### src/rtl/usb_pack_pkg.sv
// usb_pack_pkg: definitions shared by the uplink framer (usb_pack_tx) and
// the downlink cache parser, so both sides agree on the packet header.
//
// Header word layout: {HDR_MARK_HI, type_field[15:0], HDR_MARK_LO}
//   type 1 -> 16'h0000, 2 -> 16'h000a, 3 -> 16'h0aaa,
//   type 4 -> 16'haaaa, 5 -> 16'h00aa
package usb_pack_pkg;

  // Packet type codes carried on req_type.
  typedef enum logic [2:0] {
    PT_CA = 3'd1,
    PT_2  = 3'd2,
    PT_3  = 3'd3,
    PT_4  = 3'd4,
    PT_5  = 3'd5
  } pkt_type_e;

  // 16-bit header field for each packet type.
  localparam logic [15:0] HF_CA = 16'h0000;
  localparam logic [15:0] HF_2  = 16'h000a;
  localparam logic [15:0] HF_3  = 16'h0aaa;
  localparam logic [15:0] HF_4  = 16'haaaa;
  localparam logic [15:0] HF_5  = 16'h00aa;

  // Framing marks; HDR_MASK selects the bytes that identify a header word.
  localparam logic [7:0]  HDR_MARK_HI = 8'hFF;
  localparam logic [7:0]  HDR_MARK_LO = 8'hAA;
  localparam logic [31:0] HDR_MASK    = 32'hFF0000FF;

  // Framer states.
  typedef enum logic [2:0] {
    ST_IDLE,
    ST_HDR,
    ST_PAY,
    ST_END,
    ST_GAP
  } state_e;

  // True for the five defined packet types.
  function automatic logic type_valid(input logic [2:0] t);
    return (t >= PT_CA) && (t <= PT_5);
  endfunction

  // Header field lookup; undefined types map to zero (never framed).
  function automatic logic [15:0] type_field(input logic [2:0] t);
    logic [15:0] f;
    case (t)
      PT_CA:   f = HF_CA;
      PT_2:    f = HF_2;
      PT_3:    f = HF_3;
      PT_4:    f = HF_4;
      PT_5:    f = HF_5;
      default: f = 16'h0000;
    endcase
    return f;
  endfunction

  // Complete 32-bit header word for a packet type.
  function automatic logic [31:0] build_header(input logic [2:0] t);
    return {HDR_MARK_HI, type_field(t), HDR_MARK_LO};
  endfunction

  // Used by the downlink parser to spot a header word in the stream.
  function automatic logic is_header(input logic [31:0] w);
    return (w & HDR_MASK) == {HDR_MARK_HI, 16'h0000, HDR_MARK_LO};
  endfunction

endpackage

### src/rtl/usb_pack_tx.sv
// usb_pack_tx: uplink packet framer, FPGA -> FX3 slave FIFO.
//
// Takes a packet request (type, length) and a 32-bit payload stream, and
// writes one header word, then the payload words, then (optionally) a
// one-cycle PKTEND strobe, followed by a single turnaround cycle.
//
// Ports:
//   wrclock        in   FX3 PCLK, the only clock
//   rst_n          in   synchronous active-low reset
//   req_valid      in   packet request present
//   req_ready      out  high in IDLE only
//   req_type       in   [2:0] packet type, 1..5
//   req_len        in   [8:0] payload words, 1..MAX_LEN
//   src_data       in   [31:0] payload word
//   src_valid      in   payload word present
//   src_ready      out  payload word consumed on src_valid && src_ready
//   USB3_FLAGB     in   FX3 write FIFO has space
//   USB3_DATA      out  [31:0] write data (registered)
//   USB3_SLWR_N    out  write strobe, active-low (registered)
//   USB3_PKTEND_N  out  packet-end strobe, active-low (registered)
//   busy           out  not in IDLE
//   err            out  one-cycle pulse when a request is rejected
//
// Payload words are not escaped: the producer must not start a payload with
// a word that looks like a header (see is_header in the package).
module usb_pack_tx
  import usb_pack_pkg::*;
#(
  parameter int unsigned MAX_LEN   = 256,
  parameter bit          PKTEND_EN = 1'b1
) (
  input  logic        wrclock,
  input  logic        rst_n,
  input  logic        req_valid,
  output logic        req_ready,
  input  logic [2:0]  req_type,
  input  logic [8:0]  req_len,
  input  logic [31:0] src_data,
  input  logic        src_valid,
  output logic        src_ready,
  input  logic        USB3_FLAGB,
  output logic [31:0] USB3_DATA,
  output logic        USB3_SLWR_N,
  output logic        USB3_PKTEND_N,
  output logic        busy,
  output logic        err
);

  state_e      state_q, state_d;
  logic [31:0] data_q, data_d;
  logic        slwr_n_q, slwr_n_d;
  logic        pktend_n_q, pktend_n_d;
  logic        err_q, err_d;
  logic [2:0]  type_q, type_d;
  logic [8:0]  len_q, len_d;
  logic [8:0]  cnt_q, cnt_d;
  logic        req_ok;

  // A request is framed only if both its type and its length are legal.
  assign req_ok = type_valid(req_type) && (req_len != 9'd0) &&
                  (32'(req_len) <= MAX_LEN);

  assign req_ready     = (state_q == ST_IDLE);
  assign busy          = (state_q != ST_IDLE);
  assign USB3_DATA     = data_q;
  assign USB3_SLWR_N   = slwr_n_q;
  assign USB3_PKTEND_N = pktend_n_q;
  assign err           = err_q;

  always_comb begin
    // NOTE: every signal gets a default before the case so that no path
    // leaves one unassigned, which would infer a latch.
    state_d    = state_q;
    data_d     = data_q;
    slwr_n_d   = 1'b1;
    pktend_n_d = 1'b1;
    err_d      = 1'b0;
    type_d     = type_q;
    len_d      = len_q;
    cnt_d      = cnt_q;
    src_ready  = 1'b0;

    case (state_q)
      ST_IDLE: begin
        if (req_valid) begin
          if (req_ok) begin
            type_d  = req_type;
            len_d   = req_len;
            cnt_d   = 9'd0;
            state_d = ST_HDR;
          end else begin
            err_d = 1'b1;
          end
        end
      end

      ST_HDR: begin
        // The header waits for FIFO space for as long as it takes.
        if (USB3_FLAGB) begin
          data_d   = build_header(type_q);
          slwr_n_d = 1'b0;
          state_d  = ST_PAY;
        end
      end

      ST_PAY: begin
        // FLAGB gates src_ready directly, so a word is never taken in a
        // cycle where the FIFO has no room for it.
        src_ready = USB3_FLAGB && (cnt_q < len_q);
        if (src_ready && src_valid) begin
          data_d   = src_data;
          slwr_n_d = 1'b0;
          cnt_d    = cnt_q + 9'd1;
          if (cnt_q + 9'd1 == len_q) state_d = ST_END;
        end
      end

      ST_END: begin
        pktend_n_d = ~PKTEND_EN;
        state_d    = ST_GAP;
      end

      ST_GAP: begin
        // One cycle with all strobes high for FX3 bus turnaround.
        state_d = ST_IDLE;
      end

      default: state_d = ST_IDLE;
    endcase
  end

  always_ff @(posedge wrclock) begin
    if (!rst_n) begin
      state_q    <= ST_IDLE;
      data_q     <= 32'h0;
      slwr_n_q   <= 1'b1;
      pktend_n_q <= 1'b1;
      err_q      <= 1'b0;
      type_q     <= 3'd0;
      len_q      <= 9'd0;
      cnt_q      <= 9'd0;
    end else begin
      // NOTE: non-blocking assignments so every register samples the values
      // from before this edge, independent of statement order.
      state_q    <= state_d;
      data_q     <= data_d;
      slwr_n_q   <= slwr_n_d;
      pktend_n_q <= pktend_n_d;
      err_q      <= err_d;
      type_q     <= type_d;
      len_q      <= len_d;
      cnt_q      <= cnt_d;
    end
  end

endmodule

### config.mk
export PLATFORM = ihp-sg13g2
export DESIGN_NAME = usb_pack_tx
export DESIGN_NICKNAME = d
export VERILOG_FILES = /design/src/rtl/usb_pack_pkg.sv /design/src/rtl/usb_pack_tx.sv
export SDC_FILE = /design/constraint.sdc
export NUM_CORES = 1
export LEC_CHECK = 0
export BUFFER_PORTS_ARGS = -buffer_cell sg13g2_buf_2
export CORE_MARGIN = 24
export CORE_UTILIZATION = 53
export CTS_CLUSTER_DIAMETER = 60
export CTS_CLUSTER_SIZE = 6
export DETAILED_ROUTE_END_ITERATION = 12
export PLACE_DENSITY = 0.89
export REMOVE_ABC_BUFFERS = 1
export SETUP_SLACK_MARGIN = 0.5
export SLEW_MARGIN = 20
export SYNTH_ARGS = -nofsm -noshare
export SYNTH_HDL_FRONTEND = slang
export SYNTH_SLANG_ARGS = --single-unit
### constraint.sdc
create_clock -name wrclock -period 2.1 [get_ports wrclock]
set_input_delay 0.21 -clock wrclock [delete_from_list [all_inputs] [get_ports wrclock]]
set_output_delay 0.21 -clock wrclock [all_outputs]
set_load 0.02 [all_outputs]
### ihp-sg13g2_excerpts/config.mk
# Some lines of ihp-sg13g2/config.mk
# The design's config.mk overrides what is set with ?=.
export DONT_USE_CELLS += \
sg13g2_lgcp_1 \
sg13g2_sighold \
sg13g2_slgcp_1 \
sg13g2_dfrbp_2
export IO_PLACER_V ?= Metal2
export IO_PLACER_H ?= Metal3
export MIN_ROUTING_LAYER    ?= Metal2
export MAX_ROUTING_LAYER    ?= Metal5
### ihp-sg13g2_excerpts/tech.lef
# Some lines of ihp-sg13g2/lef/sg13g2_tech.lef
LAYER Metal1
  TYPE ROUTING ;
  DIRECTION HORIZONTAL ;
  PITCH 0.42 ;
  WIDTH 0.16 ;
END Metal1
LAYER Metal2
  TYPE ROUTING ;
  DIRECTION VERTICAL ;
  PITCH 0.48 ;
  WIDTH 0.20 ;
END Metal2
LAYER Metal3
  TYPE ROUTING ;
  DIRECTION HORIZONTAL ;
  PITCH 0.42 ;
  WIDTH 0.20 ;
END Metal3
LAYER Metal4
  TYPE ROUTING ;
  DIRECTION VERTICAL ;
  PITCH 0.48 ;
  WIDTH 0.20 ;
END Metal4
LAYER Metal5
  TYPE ROUTING ;
  DIRECTION HORIZONTAL ;
  PITCH 0.42 ;
  WIDTH 0.20 ;
END Metal5
# Some lines of ihp-sg13g2/lef/sg13g2_stdcell.lef
SITE CoreSite
  CLASS CORE ;
  SIZE 0.48 BY 3.78 ;
END CoreSite
### ihp-sg13g2_excerpts/setRC.tcl
# Some lines of ihp-sg13g2/setRC.tcl
# Resistance in kohm and capacitance in pF, per um of wire. Final timing uses extracted values instead.
set_layer_rc -layer Metal2 -resistance 2.53519E-03 -capacitance 1.69121E-04
set_layer_rc -layer Metal3 -resistance 1.54329E-03 -capacitance 1.82832E-04
set_layer_rc -layer Metal4 -resistance 6.31424E-04 -capacitance 1.66454E-04
set_layer_rc -layer Metal5 -resistance 6.84051E-04 -capacitance 8.57431E-05
set_wire_rc -signal -resistance 2.07259E-03 -capacitance 1.73072E-04
set_wire_rc -clock -resistance 2.48603E-03 -capacitance 1.44812E-04
### ihp-sg13g2_excerpts/cells.lib
/* Parts of the Liberty data used for synthesis and timing (excerpt, values as in the source).
   Cells: for some kinds of gate, the type with the most total area after synthesis (run 1). It also
   covers part of the worst setup path after synthesis (run 1). Some of that path's arcs have their
   delay table, with only the index points near the path's slews and loads. Further tables are
   examples, with their first few index points only. Other cells, attributes and tables are omitted.
   */
/* ihp-sg13g2/lib/sg13g2_stdcell_typ_1p20V_25C.lib */
library (sg13g2_stdcell_typ_1p20V_25C) {
  delay_model : table_lookup;
  capacitive_load_unit (1,pf);
  leakage_power_unit : "1pW";
  time_unit : "1ns";
  voltage_unit : "1V";
  nom_temperature : 25;
  nom_voltage : 1.2;
  operating_conditions (sg13g2_stdcell_typ_1p20V_25C) {
    process : 1;
    temperature : 25;
    voltage : 1.2;
  }
  lu_table_template (TIMING_DELAY_7x7ds1) {
    variable_1 : input_net_transition;
    variable_2 : total_output_net_capacitance;
  }
  power_lut_template (passive_POWER_7x1ds1) {
    variable_1 : input_transition_time;
  }
  cell (sg13g2_a21oi_1) {
    area : 9.072;
    cell_leakage_power : 114.477;
    pin (Y) {
      direction : "output";
      function : "!((A1*A2)+B1)";
      timing () {
        related_pin : "A2";
        timing_sense : negative_unate;
        timing_type : combinational;
        cell_rise (TIMING_DELAY_7x7ds1) {
          index_1 ("0.0186, 0.0966, 0.174");
          index_2 ("0.001, 0.0234");
          values ( \
            "0.0549455, 0.186451", \
            "0.0831245, 0.219637", \
            "0.100136, 0.247476" \
          );
        }
      }
    }
    pin (A1) {
      direction : "input";
      capacitance : 0.00301392;
      rise_capacitance : 0.00298592;
      fall_capacitance : 0.00304192;
    }
    pin (A2) {
      direction : "input";
      capacitance : 0.00304949;
      rise_capacitance : 0.00309582;
      fall_capacitance : 0.00300316;
    }
    pin (B1) {
      direction : "input";
      capacitance : 0.00287829;
      rise_capacitance : 0.0029488;
      fall_capacitance : 0.00280779;
    }
  }
  cell (sg13g2_and3_1) {
    area : 12.7008;
    pin (X) {
      direction : "output";
      function : "(A*B*C)";
      timing () {
        related_pin : "C";
        timing_sense : positive_unate;
        timing_type : combinational;
        cell_rise (TIMING_DELAY_7x7ds1) {
          index_1 ("0.0186, 0.0966");
          index_2 ("0.001, 0.0234");
          values ( \
            "0.102966, 0.178324", \
            "0.132, 0.208011" \
          );
        }
      }
    }
    pin (A) {
      direction : "input";
      capacitance : 0.00253572;
      rise_capacitance : 0.0025286;
      fall_capacitance : 0.00254283;
    }
    pin (B) {
      direction : "input";
      capacitance : 0.00251441;
      rise_capacitance : 0.00255653;
      fall_capacitance : 0.00247229;
    }
    pin (C) {
      direction : "input";
      capacitance : 0.00252248;
      rise_capacitance : 0.00257661;
      fall_capacitance : 0.00246835;
    }
  }
  cell (sg13g2_buf_8) {
    area : 23.5872;
    pin (X) {
      direction : "output";
      function : "A";
      timing () {
        related_pin : "A";
        timing_sense : positive_unate;
        timing_type : combinational;
        cell_fall (TIMING_DELAY_7x7ds1) {
          index_1 ("0.0966, 0.174");
          index_2 ("0.001, 0.1872, 0.312");
          values ( \
            "0.100198, 0.166951, 0.202729", \
            "0.124937, 0.193854, 0.229647" \
          );
        }
      }
    }
    pin (A) {
      direction : "input";
      capacitance : 0.00856578;
      rise_capacitance : 0.00870885;
      fall_capacitance : 0.00842272;
    }
  }
  cell (sg13g2_dfrbpq_1) {
    area : 48.9888;
    cell_leakage_power : 510.516;
    pin (Q) {
      direction : "output";
      function : "IQ";
    }
    pin (CLK) {
      direction : "input";
      capacitance : 0.00276968;
      rise_capacitance : 0.00296935;
      fall_capacitance : 0.00253673;
      internal_power () {
        rise_power (passive_POWER_7x1ds1) {
          index_1 ("0.0186, 0.0966");
          values ( \
            "0.0110468, 0.0106605" \
          );
        }
      }
    }
    pin (D) {
      direction : "input";
      capacitance : 0.00141962;
      rise_capacitance : 0.00140953;
      fall_capacitance : 0.00142972;
    }
    pin (RESET_B) {
      direction : "input";
      capacitance : 0.00508666;
      rise_capacitance : 0.00509659;
      fall_capacitance : 0.00507838;
    }
    ff (IQ,IQN) {
      clear : "RESET_B'";
      clocked_on : "CLK";
      next_state : "D";
    }
  }
  cell (sg13g2_nand2b_1) {
    area : 9.072;
    cell_leakage_power : 128.618;
    pin (Y) {
      direction : "output";
      function : "!(!A_N*B)";
    }
    pin (A_N) {
      direction : "input";
      capacitance : 0.00224218;
      rise_capacitance : 0.0022721;
      fall_capacitance : 0.00221226;
    }
    pin (B) {
      direction : "input";
      capacitance : 0.00302537;
      rise_capacitance : 0.00314371;
      fall_capacitance : 0.00290704;
    }
  }
  cell (sg13g2_nand2b_2) {
    area : 14.5152;
    pin (Y) {
      direction : "output";
      function : "!(!A_N*B)";
      timing () {
        related_pin : "A_N";
        timing_sense : positive_unate;
        timing_type : combinational;
        cell_rise (TIMING_DELAY_7x7ds1) {
          index_1 ("0.0186, 0.0966");
          index_2 ("0.001, 0.0468");
          values ( \
            "0.0679004, 0.13623", \
            "0.107314, 0.176272" \
          );
        }
      }
    }
    pin (A_N) {
      direction : "input";
      capacitance : 0.00219968;
      rise_capacitance : 0.00223209;
      fall_capacitance : 0.00216728;
    }
    pin (B) {
      direction : "input";
      capacitance : 0.00561566;
      rise_capacitance : 0.00570838;
      fall_capacitance : 0.00552294;
    }
  }
  cell (sg13g2_nor2_1) {
    area : 7.2576;
    cell_leakage_power : 82.9235;
    pin (Y) {
      direction : "output";
      function : "!(A+B)";
    }
    pin (A) {
      direction : "input";
      capacitance : 0.00304068;
      rise_capacitance : 0.00301218;
      fall_capacitance : 0.00306918;
    }
    pin (B) {
      direction : "input";
      capacitance : 0.00291906;
      rise_capacitance : 0.00299277;
      fall_capacitance : 0.00284534;
    }
  }
  cell (sg13g2_o21ai_1) {
    area : 9.072;
    cell_leakage_power : 126.64;
    pin (Y) {
      direction : "output";
      function : "!((A1+A2)*B1)";
    }
    pin (A1) {
      direction : "input";
      capacitance : 0.00337155;
      rise_capacitance : 0.00346418;
      fall_capacitance : 0.00327892;
    }
    pin (A2) {
      direction : "input";
      capacitance : 0.0033406;
      rise_capacitance : 0.00352754;
      fall_capacitance : 0.00315366;
    }
    pin (B1) {
      direction : "input";
      capacitance : 0.00320963;
      rise_capacitance : 0.00329962;
      fall_capacitance : 0.00311964;
    }
  }
  cell (sg13g2_or3_1) {
    area : 12.7008;
    pin (X) {
      direction : "output";
      function : "(A+B+C)";
      timing () {
        related_pin : "A";
        timing_sense : positive_unate;
        timing_type : combinational;
        cell_fall (TIMING_DELAY_7x7ds1) {
          index_1 ("0.0186, 0.0966");
          index_2 ("0.001, 0.0234, 0.039");
          values ( \
            "0.132965, 0.207909, 0.245782", \
            "0.159973, 0.235072, 0.273302" \
          );
        }
      }
    }
    pin (A) {
      direction : "input";
      capacitance : 0.00259423;
      rise_capacitance : 0.00260481;
      fall_capacitance : 0.00258366;
    }
    pin (B) {
      direction : "input";
      capacitance : 0.00252763;
      rise_capacitance : 0.00256438;
      fall_capacitance : 0.00249088;
    }
    pin (C) {
      direction : "input";
      capacitance : 0.00240308;
      rise_capacitance : 0.00249939;
      fall_capacitance : 0.00230678;
    }
  }
}
Word-level counts from Yosys, hierarchy flattened
Index checks and enable logic that the tools add are counted.
{ "word_totals": {"register_bits": 59, "out_inout_bits": 38, "elab_cells": 61} }
{ "classes": {"add_sub_neg": 1, "order_cmp": 4, "eq_ne": 13, "mux": 20, "reduce_logical": 15} }
{ "ops": {"columns": ["cell", "count"], "rows": [
  ["32-bit 2-to-1 mux", 2],
  ["16-bit one-hot mux with 4 select lines", 1],
  ["32-bit one-hot mux with 2 select lines", 1],
  ["9-bit 2-to-1 mux", 3],
  ["9-bit one-hot mux with 2 select lines", 1],
  ["3-bit 2-to-1 mux", 5],
  ["3-bit by 2-bit equality test with 1-bit output (second input constant)", 4],
  ["3-bit one-hot mux with 4 select lines", 1],
  ["9-bit by 1-bit adder with 9-bit output (second input constant)", 1],
  ["9-bit equality test", 1],
  ["9-bit less-or-equal comparator (second input constant)", 1],
  ["9-bit < comparator", 1],
  ["3-bit AND reduction", 3],
  ["9-bit nonzero test", 1],
  ["2-bit != test (second input constant)", 4],
  ["3-bit equality test (second input constant)", 2],
  ["1-bit logical AND", 5],
  ["1-bit 2-to-1 mux", 5],
  ["5-bit AND reduction", 1],
  ["4-bit AND reduction", 1],
  ["2-bit nonzero test", 2],
  ["3-bit by 1-bit equality test with 1-bit output (second input constant)", 1],
  ["3-bit by 1-bit >= comparator with 1-bit output (second input constant)", 1],
  ["3-bit less-or-equal comparator (second input constant)", 1],
  ["other kinds (4)", 4]
]} }

Depth between registers and ports, before layout
Gate-level depths: netlist (run 1).
{ "depth": {"depth_word": 7, "mapped_depth": 10, "depth_no_buf": 7} }

Worst setup path before layout (run 1)
OpenSTA, ideal clock, no wires.
{ "synth_path": {"kind": "register to register", "start": "register len_q[1]", "end": "register data_q[15] (netlist: USB3_DATA[15])", "arrival_time_ps": 1187, "required_time_ps": 1974, "path_slack_ps": 787, "stages_incl_launch_ff": 9, "n_path_buf": 1, "period_less_slack_ps": 1313, "path_cell_list": "dfrbpq_1 nand2b_2 and3_1 a221oi_1 nor4_2 nor3_2 buf_8 or3_1 a21oi_1"} }
{ "synth_between": {"elab_chain_len": 5} }
{ "synth_lines": {"columns": ["item", "line_no", "source"], "rows": [
  ["start, declared", "usb_pack_tx.sv:55", "logic [8:0] len_q, len_d;"],
  ["start signal, assigned", "usb_pack_tx.sv:151", "len_q <= len_d;"],
  ["9-bit < comparator", "usb_pack_tx.sv:109", "src_ready = USB3_FLAGB && (cnt_q < len_q);"],
  ["1-bit logical AND", "usb_pack_tx.sv:109", null],
  ["1-bit logical AND", "usb_pack_tx.sv:110", "if (src_ready && src_valid) begin"],
  ["2-bit != test (no line)", null, null],
  ["3-bit AND reduction (no line)", null, null],
  ["end signal, assigned", "usb_pack_tx.sv:146", "data_q <= data_d;"],
  ["end, declared", "usb_pack_tx.sv:50", "logic [31:0] data_q, data_d;"]
]} }
Every way passes these cells.
A chain may end at the register's enable or synchronous reset.

Final worst setup path (run 1)
{ "layout_path": {"start": "register cnt_q[7]", "end": "register data_q[9] (netlist: USB3_DATA[9])"} }
{ "layout_between": {"elab_chain_len": 5} }
{ "layout_lines": {"columns": ["item", "line_no", "source"], "rows": [
  ["start, declared", "usb_pack_tx.sv:56", "logic [8:0] cnt_q, cnt_d;"],
  ["start signal, assigned", "usb_pack_tx.sv:152", "cnt_q <= cnt_d;"],
  ["9-bit < comparator", "usb_pack_tx.sv:109", null],
  ["1-bit logical AND", "usb_pack_tx.sv:109", null],
  ["1-bit logical AND", "usb_pack_tx.sv:110", null],
  ["2-bit != test (no line)", null, null],
  ["3-bit AND reduction (no line)", null, null]
]} }
Every way passes these cells.

The excerpt's cells in the synthesized netlist (run 1)
{ "synth_cells_by_type": {"columns": ["cell", "count", "area_um2"], "rows": [
  ["dfrbpq_1", 59, 2890.3],
  ["a21oi_1", 45, 408.2],
  ["nand2b_1", 26, 235.9],
  ["o21ai_1", 26, 235.9],
  ["nor2_1", 30, 217.7],
  ["buf_8", 9, 212.3],
  ["or3_1", 11, 139.7],
  ["and3_1", 6, 76.2],
  ["nand2b_2", 1, 14.5],
  ["other types (24)", 147, 1385.7],
  ["all cells", 360, 5816.5]
]} }

Cell delays on the worst setup path before layout (run 1)
OpenSTA, ideal clock, no wires.
{ "synth_path_start": {"kind": "register to register", "launch_clk_at_ns": 0.0000} }
{ "synth_path_arcs": {"columns": ["cell", "pins", "edge_in_out", "input_slew_ns", "load_pF", "cell_delay_ns"], "rows": [
  ["dfrbpq_1", "CLK -> Q", "rise -> rise", 0.0000, 0.0142, 0.1857],
  ["nand2b_2", "A_N -> Y", "rise -> rise", 0.0678, 0.0086, 0.1042],
  ["and3_1", "C -> X", "rise -> rise", 0.0407, 0.0031, 0.1182],
  ["a221oi_1", "B2 -> Y", "rise -> fall", 0.0331, 0.0088, 0.0888],
  ["nor4_2", "B -> Y", "fall -> rise", 0.1008, 0.0169, 0.2284],
  ["nor3_2", "B -> Y", "rise -> fall", 0.2051, 0.0330, 0.1423],
  ["buf_8", "A -> X", "fall -> fall", 0.0989, 0.0323, 0.1122],
  ["or3_1", "A -> X", "fall -> fall", 0.0302, 0.0030, 0.1437],
  ["a21oi_1", "A2 -> Y", "fall -> rise", 0.0344, 0.0014, 0.0631]
]} }
{ "synth_path_end": {"arrival_time_ns": 1.1866, "required_time_ns": 1.9738, "path_slack_ns": 0.7872} }

==> results of run 1 <==
-- worst max path at each step --
stage / to / slack, ps
after detailed placement: len_q[2] / 260
after global placement: len_q[0] / 410
after global routing: USB3_DATA[11] / 440
after floorplan: USB3_DATA[11] / 320
final: USB3_DATA[9] / 530
after CTS: src_ready / 510
-- area by class of cell --
cell class              instances  area, um2  area share, %
tie cells                      59        428           5.77
clock inverters                 5       27.2          0.367
inverters                      24        132           1.78
multi-input cells             254       2450           33.1
flip-flops and latches         59       2900           39.0
clock buffers                  17        392           5.28
repair buffers                122       1090           14.7
-- timing repair --
| item | in CTS | in global routing |
|---|---|---|
| gates cloned | 0 | 0 |
| pin swaps | 5 | 5 |
| setup endpoints to repair | 19 | 38 |
| setup buffers | 5 | 5 |
| hold buffers | 0 | 0 |
| gates resized for setup | 7 | 14 |
-- metrics by stage --
stage,std cells,utilization [%],worst slack (ps),power [mW]
floorplan,396,-,315,1.71
global placement,508,64.3,414,1.81
detailed placement,508,64.3,262,1.81
CTS,535,68.7,512,2.73
global route,540,69.5,436,2.82
finish,540,69.5,531,2.72
-- logic make-up (layout without fill, tap and decap cells) --
logic type,Yosys count,count (layout),share of synthesized area [%]
simple gates,153,153,24.2
compound gates,93,93,15.7
flops,59,59,49.7
buf+inv,46,168,8.30
xor+xnor,8,8,2.00
other cells,1,59,0.125
-- worst reg2reg max path: stages, from the launching register on --
cell and delay, ps:
dfrbpq_1 220, xor2_1 190, nor2_1 60, a221oi_1 210, and3_2 240, nor3_2 60, buf_1 110, buf_2 120
or3_1 160, a21oi_1 70
-- sequential cells by signal, indices dropped and copies added (netlist names) --
| name | flops |
|---|---|
| USB3_DATA | 32 |
| cnt_q | 9 |
| len_q | 9 |
| state_q | 3 |
| type_q | 3 |
| USB3_PKTEND_N | 1 |
| USB3_SLWR_N | 1 |
| err | 1 |
-- layer usage --
metal | vias up | routed length (um) | track usage (%) | part of all wire (%)
Metal1 | 1573 | - | - | -
Metal2 | 1351 | 6620 | 19.0 | 52
Metal3 | 94 | 5570 | 11.7 | 44
Metal4 | 0 | 501 | 0.0579 | 3.9
Metal5 | - | 0 | 0 | 0
-- power groups by stage --
stage / Sequential (mW) / Clock [mW] / Combinational, mW
2_1_floorplan: 1.61 / 0 / 0.104
3_3_place_gp: 1.60 / 0 / 0.209
3_5_place_dp: 1.60 / 0 / 0.213
4_1_cts: 1.59 / 0.926 / 0.216
5_1_grt: 1.59 / 0.981 / 0.248
6_report: 1.59 / 0.904 / 0.226
-- cells in the mapped netlist --
library cell and count:
dfrbpq_1 59, inv_1 24, buf_8 9, nor3_2 1, a22oi_1 13, nand2b_1 26, and4_1 2, nor2_2 2
nand4_1 3, buf_4 5, nor4_1 4, nand3_1 6, nand2_1 29, nor2b_1 7, a21o_1 3, a21oi_1 45
dlygate4sd2_1 1, nand2b_2 1, and3_1 6, or2_1 6, or3_1 11, a221oi_1 6, xor2_1 4, buf_2 1
nor2_1 30, and2_1 7, buf_1 6, xnor2_1 4, nor3_1 7, nand3b_1 4, nor4_2 1, tiehi 1
o21ai_1 26
==> results.toml, run 1 <==
[logic_synthesis]
yosysTopAreaCell = "dfrbpq_1"
synth_area_leaders = "dfrbpq_1 (50%), a21oi_1 (7.0%), nand2b_1 (4.1%), o21ai_1 (4.1%), nor2_1 (3.7%)"
synth_area_mm2 = 0.00582
synthDistinctLibCells = 33
ys_seq_area_share_pct = 49.7
ys_ff_latch = 59
ys_warn_count = 1
synth_top_area_share_pct = 49.7
syn_area_per_cell_um2 = 16.2
syn_inst = 360

[critical_path]
end_kind = "flop"
arrival_ps = 1770
critPathLaunchType = "flop"
worstPathMaxFanout = 7
slowest_stage = "and3_2"
reg2reg_depth = 9
worst-path-stages = 9
reg2reg_from = "cnt_q[7]"
crit_chain = "xor2_1 -> nor2_1 -> a221oi_1 -> and3_2 -> nor3_2 -> buf_1 -> buf_2 -> or3_1 -> a21oi_1"
cp.required_ps = 2300
r2r_end = "USB3_DATA[9]"
path_delay_family = "simple AND/OR/NAND/NOR gates"
regToRegSetupSlack_ps = 530
worstSetupPathType = "reg -> reg"
critPathMaxStageDelay_ps = 240
worst-path-buf-inv = 2
crit_path_start = "cnt_q[7]"

[power_and_ir_drop]
p_switching_uw = 474
combPwrFrac_pct = 8.3
switching_share_pct = 17.4
clkPwrFrac_pct = 33.3
p_int_mw = 2.24
peakVddDrop_v = 0.00465
cellPowerDensity_mw_per_mm2 = 366
seqPwrFrac_pct = 58.4
p_leak_nw = 248

[detailed_routing]
drc = 0
drt_wl_total_um = 12700
drt_pass1_iterations = 4
drt_iter0_drc = 193
viasPerCell = 5.59
ant_nets = 0
via_count = 3018
wl_per_cell_um = 23.5

[grt]
grt_pass1_wl_um = 19700
grt_max_degree = 17
track_usage_pct = 7.48
grt_overflow_total = 0
grt_pass1_vias = 3038
grt_antenna_before_repair = 0

[layout]
num-nets-final = 586
final_cell_mix = "buf_2 (93), tiehi (59), dfrbpq_1 (56), a21oi_1 (45), nor2_1 (30)"
drive_gt1_share_pct = 23.7
area_growth_pct = 27.6
antenna_cells = 0
final_cell_area_mm2 = 0.00742
n_fill_cell = 511
final_common_cell = "buf_2"

[cts]
root_buffer = "buf_4"
cts_tree = "built"
cts_buffers = 17
htreeDepth = 4
clockBufferDepth = 2
clk_pin_slew_ps = 30
cts_num_sinks = 59
clk_latency_ps = 330

[sta]
setup_viol = 0
timing.fmax_mhz = 637
fin_crit_sh_pct = 74.7
fanout_violations = 1
tns_ps = 0
period_needed_ps = 1570
whs_ps = 61.9
rsz0062_at_grt = "yes"
fin_worst_skew_ps = 4.49
slew-limit-headroom_pct = 87.3
slew_violations = 0
hold_viol_final = 0
tightest_slew_ps = 318

[placement]
placed_area_mm2 = 0.00687
io_buffers = 86
place_congestion = 0.579
dp_hpwl_um = 10100

[die]
initial_core_util_pct = 54.5
dieHeight_um = 153
die_area_mm2 = 0.0233
row_count = 27
ios = 87
tap_cells = 0
fp.coreArea_mm2 = 0.0107
die_w_um = 153

[hold_path]
hp-start = "req_len[5]"
hp-class = "in -> reg"
holdPathEnd = "len_q[5]"
whs_path_depth = 3

[run_status]
violations = "fanout limit"
status = "complete, but fails checks"

[run]
max_cap_violations = 0
Power figures use the tool's default switching activity.
==> inputs of run 2 (changes only) <==
- ABC_AREA: not set -> 1
- clock period: 2.1 -> 1.5 ns (I/O delays scaled with it)
==> results.toml, run 2 <==
[run_status]
status = "complete, but fails checks"
violations = "fanout limit, setup timing"

[detailed_routing]
dr_wl_metal4_um = 3550
viasPerCell = 6.36
drt_wl_total_um = 20700
via_count = 4050
wl_per_cell_um = 32.6
drt_iter0_drc = 560
ant_nets = 0
drt_pass1_iterations = 5
drc = 0
dr_wl_metal3_um = 7260
metal2_length_um = 9890

[die]
tap_cells = 0
die_area_mm2 = 0.0232
ios = 87
die_w_um = 152
dieHeight_um = 152
row_count = 26
initial_core_util_pct = 56.2
fp.coreArea_mm2 = 0.0102

[sta]
fin_crit_sh_pct = 112
slew_violations = 0
period_needed_ps = 1680
tightest_slew_ps = 264
tns_ps = -4480
fanout_violations = 1
slew-limit-headroom_pct = 89.5
fin_ws_ps = -176
setup_viol = 44
timing.fmax_mhz = 597
rsz0062_at_grt = "yes"
fin_worst_skew_ps = 7.25
hold_viol_final = 0

[logic_synthesis]
syn_inst = 402
synth_ff_type = "dfrbpq_1"
ys_warn_count = 1
syn_area_per_cell_um2 = 14.3
ys_ff_latch = 59
ys_seq_area_share_pct = 50.2
synth_area_mm2 = 0.00575
ys_top_cells_by_count = "nand2_1 (65), a21oi_1 (61), dfrbpq_1 (59)"
yosysTopAreaCell = "dfrbpq_1"
synth_most_common_cell = "nand2_1"
synth_top_area_share_pct = 50.2
synth_area_leaders = "dfrbpq_1 (50%), a21oi_1 (9.6%), nand2_1 (8.2%), o21ai_1 (4.7%), inv_1 (4.2%)"
synthDistinctLibCells = 27

[layout]
antenna_cells = 0
final_cell_mix = "buf_2 (95), tiehi (59), dfrbpq_1 (51), a21oi_1 (45), inv_1 (42)"
final_cell_area_mm2 = 0.00882
num-nets-final = 683
area_growth_pct = 53.3
n_fill_cell = 292
drive_gt1_share_pct = 35.5
final_common_cell = "buf_2"
largest_reg_flops = 32

[critical_path]
worstPathMaxFanout = 4
critPathMaxStageDelay_ps = 230
critPathLaunchType = "flop"
reg2reg_from = "len_q[1]"
r2r_end = "state_q[0]"
cp.required_ps = 1690
path_delay_family = "simple AND/OR/NAND/NOR gates"
regToRegSetupSlack_ps = -180
crit_top_cell = "nand2_2"
crit_chain = "nand2_2 -> nand2_2 -> nand2_2 -> nand2_2 -> nand2_2 -> nand2_2 -> nand2_2 -> nand2_2 -> nand2_2 -> nand2_2 -> buf_1 -> nand3_1 -> nand2_2 -> buf_2 -> buf_1 -> nand4_1 -> a21oi_1"
slowest_stage = "dfrbpq_2"
arrival_ps = 1870
end_kind = "flop"
worst-path-buf-inv = 3
reg2reg_depth = 17
worstSetupPathType = "reg -> reg"

[grt]
track_usage_pct = 9.53
grt_overflow_total = 0
grt_pass1_vias = 3513
grt_antenna_before_repair = 0
grt_pass1_wl_um = 24700
grt_max_degree = 17

[placement]
placed_area_mm2 = 0.00706
place_congestion = 0.540
dp_hpwl_um = 10300
io_buffers = 86
pre_cts_ws_ps = -77.9

[cts]
clk_pin_slew_ps = 30
cts_num_sinks = 59
clockBufferDepth = 2
cts_tree = "built"
clk_latency_ps = 340
htreeDepth = 4
cts_buffers = 17
root_buffer = "buf_4"

[hold_path]
hp-start = "src_data[22]"
holdPathEnd = "USB3_DATA[22]"
whs_path_depth = 3
hp-class = "in -> reg"

[power_and_ir_drop]
p_leak_nw = 183
peakVddDrop_v = 0.00907
cellPowerDensity_mw_per_mm2 = 720

[run]
max_cap_violations = 0
-- run 2: worst reg2reg max path, stage delays in order (launching register included) --
cell	delay, ps
dfrbpq_2	230
nand2_2	90
nand2_2	50
nand2_2	60
nand2_2	50
nand2_2	60
nand2_2	40
nand2_2	50
nand2_2	40
nand2_2	50
nand2_2	50
buf_1	80
nand3_1	110
nand2_2	70
buf_2	100
buf_1	80
nand4_1	160
a21oi_1	160
-- run 2: metrics by stage --
stage / hold slack (ps) / total power, mW / instances / utilization (%)
CTS: 0.201 / 5.77 / 613 / 80.0
detailed placement: 279 / 4.15 / 559 / 69.0
floorplan: 236 / 3.56 / 440 / -
finish: 7.74 / 6.35 / 637 / 86.1
global route: -7.18 / 6.59 / 637 / 86.1
global placement: 276 / 4.10 / 559 / 69.0
-- run 2: kinds of logic (layout without fill, tap and decap cells) --
family                 Yosys count  in the layout  share of synthesized area (%)
buffers and inverters           66            243                           7.60
XOR/XNOR                         8              8                           2.02
flip-flops                      59             59                           50.2
AND/OR/NAND/NOR                173            173                           24.9
other                            1             59                          0.126
AO/OA/AOI/OAI                   95             95                           15.2
-- run 2: worst max path at each step --
stage | start | endpoint | cells past startpoint
after floorplan | cnt_q[0] | cnt_q[4] | 16
after global placement | cnt_q[0] | USB3_DATA[16] | 17
after detailed placement | cnt_q[0] | USB3_DATA[6] | 17
after CTS | cnt_q[1] | src_ready | 14
after global routing | cnt_q[1] | state_q[0] | 18
final | len_q[1] | state_q[0] | 17
-- run 2: layout make-up --
cell class / instances / area, um2 / share of cell area (%)
flip-flops and latches: 59 / 2900 / 32.9
multi-input cells: 276 / 2680 / 30.4
repair buffers: 175 / 2100 / 23.8
tie cells: 59 / 428 / 4.86
clock buffers: 17 / 392 / 4.44
inverters: 46 / 285 / 3.23
clock inverters: 5 / 27.2 / 0.309
-- run 2: report_power, final --
group	switching [mW]	internal, mW
Sequential	0.172	2.62
Combinational	1.22	1.02
Clock	0.499	0.813
Total	1.89	4.46
-- run 2: layer usage --
metal / track usage (%) / part of all wire, %
Metal5: 0 / 0.16
Metal4: 1.68 / 17
Metal3: 11.9 / 35
Metal2: 26.5 / 48
-- run 2: timing repair --
item,in CTS,in global routing
endpoints found under the hold margin,7,5
setup buffers,25,19
hold buffers,7,5
endpoints found under the setup margin,59,60
pin swaps,20,28
resized for setup,75,66
==> inputs of run 3 (changes only) <==
- CORE_ASPECT_RATIO: not set -> 0.9
==> results.toml, run 3 (same netlist as run 2, synthesis figures left out) <==
[detailed_routing]
drt_wl_total_um = 17500
drt_pass1_iterations = 4
ant_nets = 0
drt_iter0_drc = 451
drc = 0
wl_per_cell_um = 28.2
viasPerCell = 6.08
via_count = 3776

[sta]
period_needed_ps = 1540
rsz0062_at_grt = "yes"
slew-limit-headroom_pct = 92.2
fanout_violations = 1
setup_viol = 6
hold_viol_final = 0
fin_crit_sh_pct = 103
tightest_slew_ps = 196
timing.fmax_mhz = 648
fin_ws_ps = -44.1
fin_worst_skew_ps = 8.10
slew_violations = 0

[hold_path]
hp-class = "in -> reg"

[power_and_ir_drop]
clkPwrFrac_pct = 21.7
p_leak_nw = 197
peakVddDrop_v = 0.0123
switching_share_pct = 28.5
p_switching_mw = 1.72
p_int_mw = 4.32
seqPwrFrac_pct = 46.0
cellPowerDensity_mw_per_mm2 = 712
combPwrFrac_pct = 32.3

[critical_path]
critPathLaunchType = "flop"
reg2reg_depth = 18
crit_top_cell = "nand2_2"
worstSetupEndpoint = "USB3_DATA[1]"
crit_path_start = "cnt_q[0]"
regToRegSetupSlack_ps = -40
crit_chain = "inv_2 -> nand2_2 -> nand2_2 -> nand2_2 -> nand2_2 -> nand2_2 -> nand2_2 -> nand2_2 -> nand2_2 -> nand2_2 -> nand2_2 -> and2_1 -> nand3_1 -> buf_1 -> buf_2 -> buf_8 -> o21ai_1 -> a21oi_1"
worstPathMaxFanout = 8
worstSetupPathType = "reg -> reg"
critPathMaxStageDelay_ps = 190
end_kind = "flop"
r2r_end = "USB3_DATA[1]"
cp.required_ps = 1690
reg2reg_from = "cnt_q[0]"
slowest_stage = "dfrbpq_2"
arrival_ps = 1740

[layout]
layout.cells.non_filler = 621
drive_gt1_share_pct = 31.6
area_growth_pct = 47.4
antenna_cells = 0
num-nets-final = 667
finish.utilization_pct = 82.0
largest_reg_flops = 32
final_common_cell = "buf_2"
n_fill_cell = 351
final_cell_mix = "buf_2 (94), tiehi (59), a21oi_1 (53), dfrbpq_1 (50), nand2_1 (47)"

[die]
fp.coreArea_mm2 = 0.0103
die_w_um = 158
die_area_mm2 = 0.0232
initial_core_util_pct = 55.6
row_count = 25
dieHeight_um = 147
ios = 87
tap_cells = 0

[cts]
cts_num_sinks = 59
root_buffer = "buf_4"
clk_pin_slew_ps = 40
htreeDepth = 4
clk_latency_ps = 330
cts_buffers = 17
clockBufferDepth = 2
cts_tree = "built"

[run]
max_cap_violations = 0

[grt]
track_usage_pct = 8.66
grt_overflow_total = 0
grt_pass1_wl_um = 22500
grt_pass1_vias = 3420
grt_antenna_before_repair = 0
grt_max_degree = 17

[placement]
dp_hpwl_um = 10700
io_buffers = 86
place_inst = 562
place_congestion = 0.531

[run_status]
violations = "fanout limit, setup timing"
status = "complete, but fails checks"
==> run 3: how the worst min path moves through the flow <==
stage	slack (ps)	end	cells after the start	startpoint
2_1_floorplan	240	USB3_DATA[11]	2	rst_n
3_3_place_gp	270	USB3_DATA[3]	2	USB3_DATA[3]
3_5_place_dp	280	USB3_DATA[3]	2	USB3_DATA[3]
4_1_cts	2	USB3_DATA[0]	3	src_data[0]
5_1_grt	9	USB3_DATA[22]	3	src_data[22]
6_report	20	USB3_DATA[22]	3	src_data[22]
==> run 3: worst max-delay path, delay by kind of cell, from the launching register on <==
family	cells	cell delay (ps)
AND/OR/NAND/NOR	12	700
AO/OA/AOI/OAI	2	200
flip-flops	1	190
buffers and inverters	4	320
==> run 3: through the flow <==
stage	power (mW)	TNS (ps)	hold WS, ps	setup slack, ps	instance area (um2)
floorplan	3.56	-11890	236	-333	5990
global placement	4.11	0	275	67.6	7080
detailed placement	4.18	-387	278	-61.2	7080
CTS	5.56	0	1.76	44.3	7960
global route	6.27	-2310	9.34	-182	8480
finish	6.04	-190	19.5	-44.1	8480
==> run 3: cell type report <==
type	count	area (um2)	area share [%]
Timing Repair Buffer	159	1860	21.9
Sequential cell	59	2910	34.3
Clock buffer	17	392	4.62
Multi-Input combinational cell	276	2580	30.5
Tie cell	59	428	5.05
Inverter	46	283	3.34
Clock inverter	5	27.2	0.321
==> run 3: what timing repair did <==
item / in CTS / in global routing
hold buffers: 6 / 6
endpoints found under the hold margin: 6 / 6
resized for setup: 52 / 51
setup buffers: 13 / 12
pin swaps: 24 / 14
endpoints found under the setup margin: 59 / 59
==> run 3: layer usage <==
| metal | vias up | global-route usage (%) | wire length [um] |
|---|---|---|---|
| Metal3 | 271 | 12.2 | 6180 |
| Metal5 | - | 0 | 75 |
| Metal1 | 1728 | - | - |
| Metal4 | 13 | 0.621 | 1730 |
| Metal2 | 1764 | 23.0 | 9530 |
==> run 3: power by group through the flow <==
stage	registers [mW]	clock network, mW	logic (mW)
2_1_floorplan	2.90	0	0.660
3_3_place_gp	2.75	0	1.36
3_5_place_dp	2.76	0	1.42
4_1_cts	2.75	1.27	1.54
5_1_grt	2.80	1.38	2.10
6_report	2.78	1.31	1.95
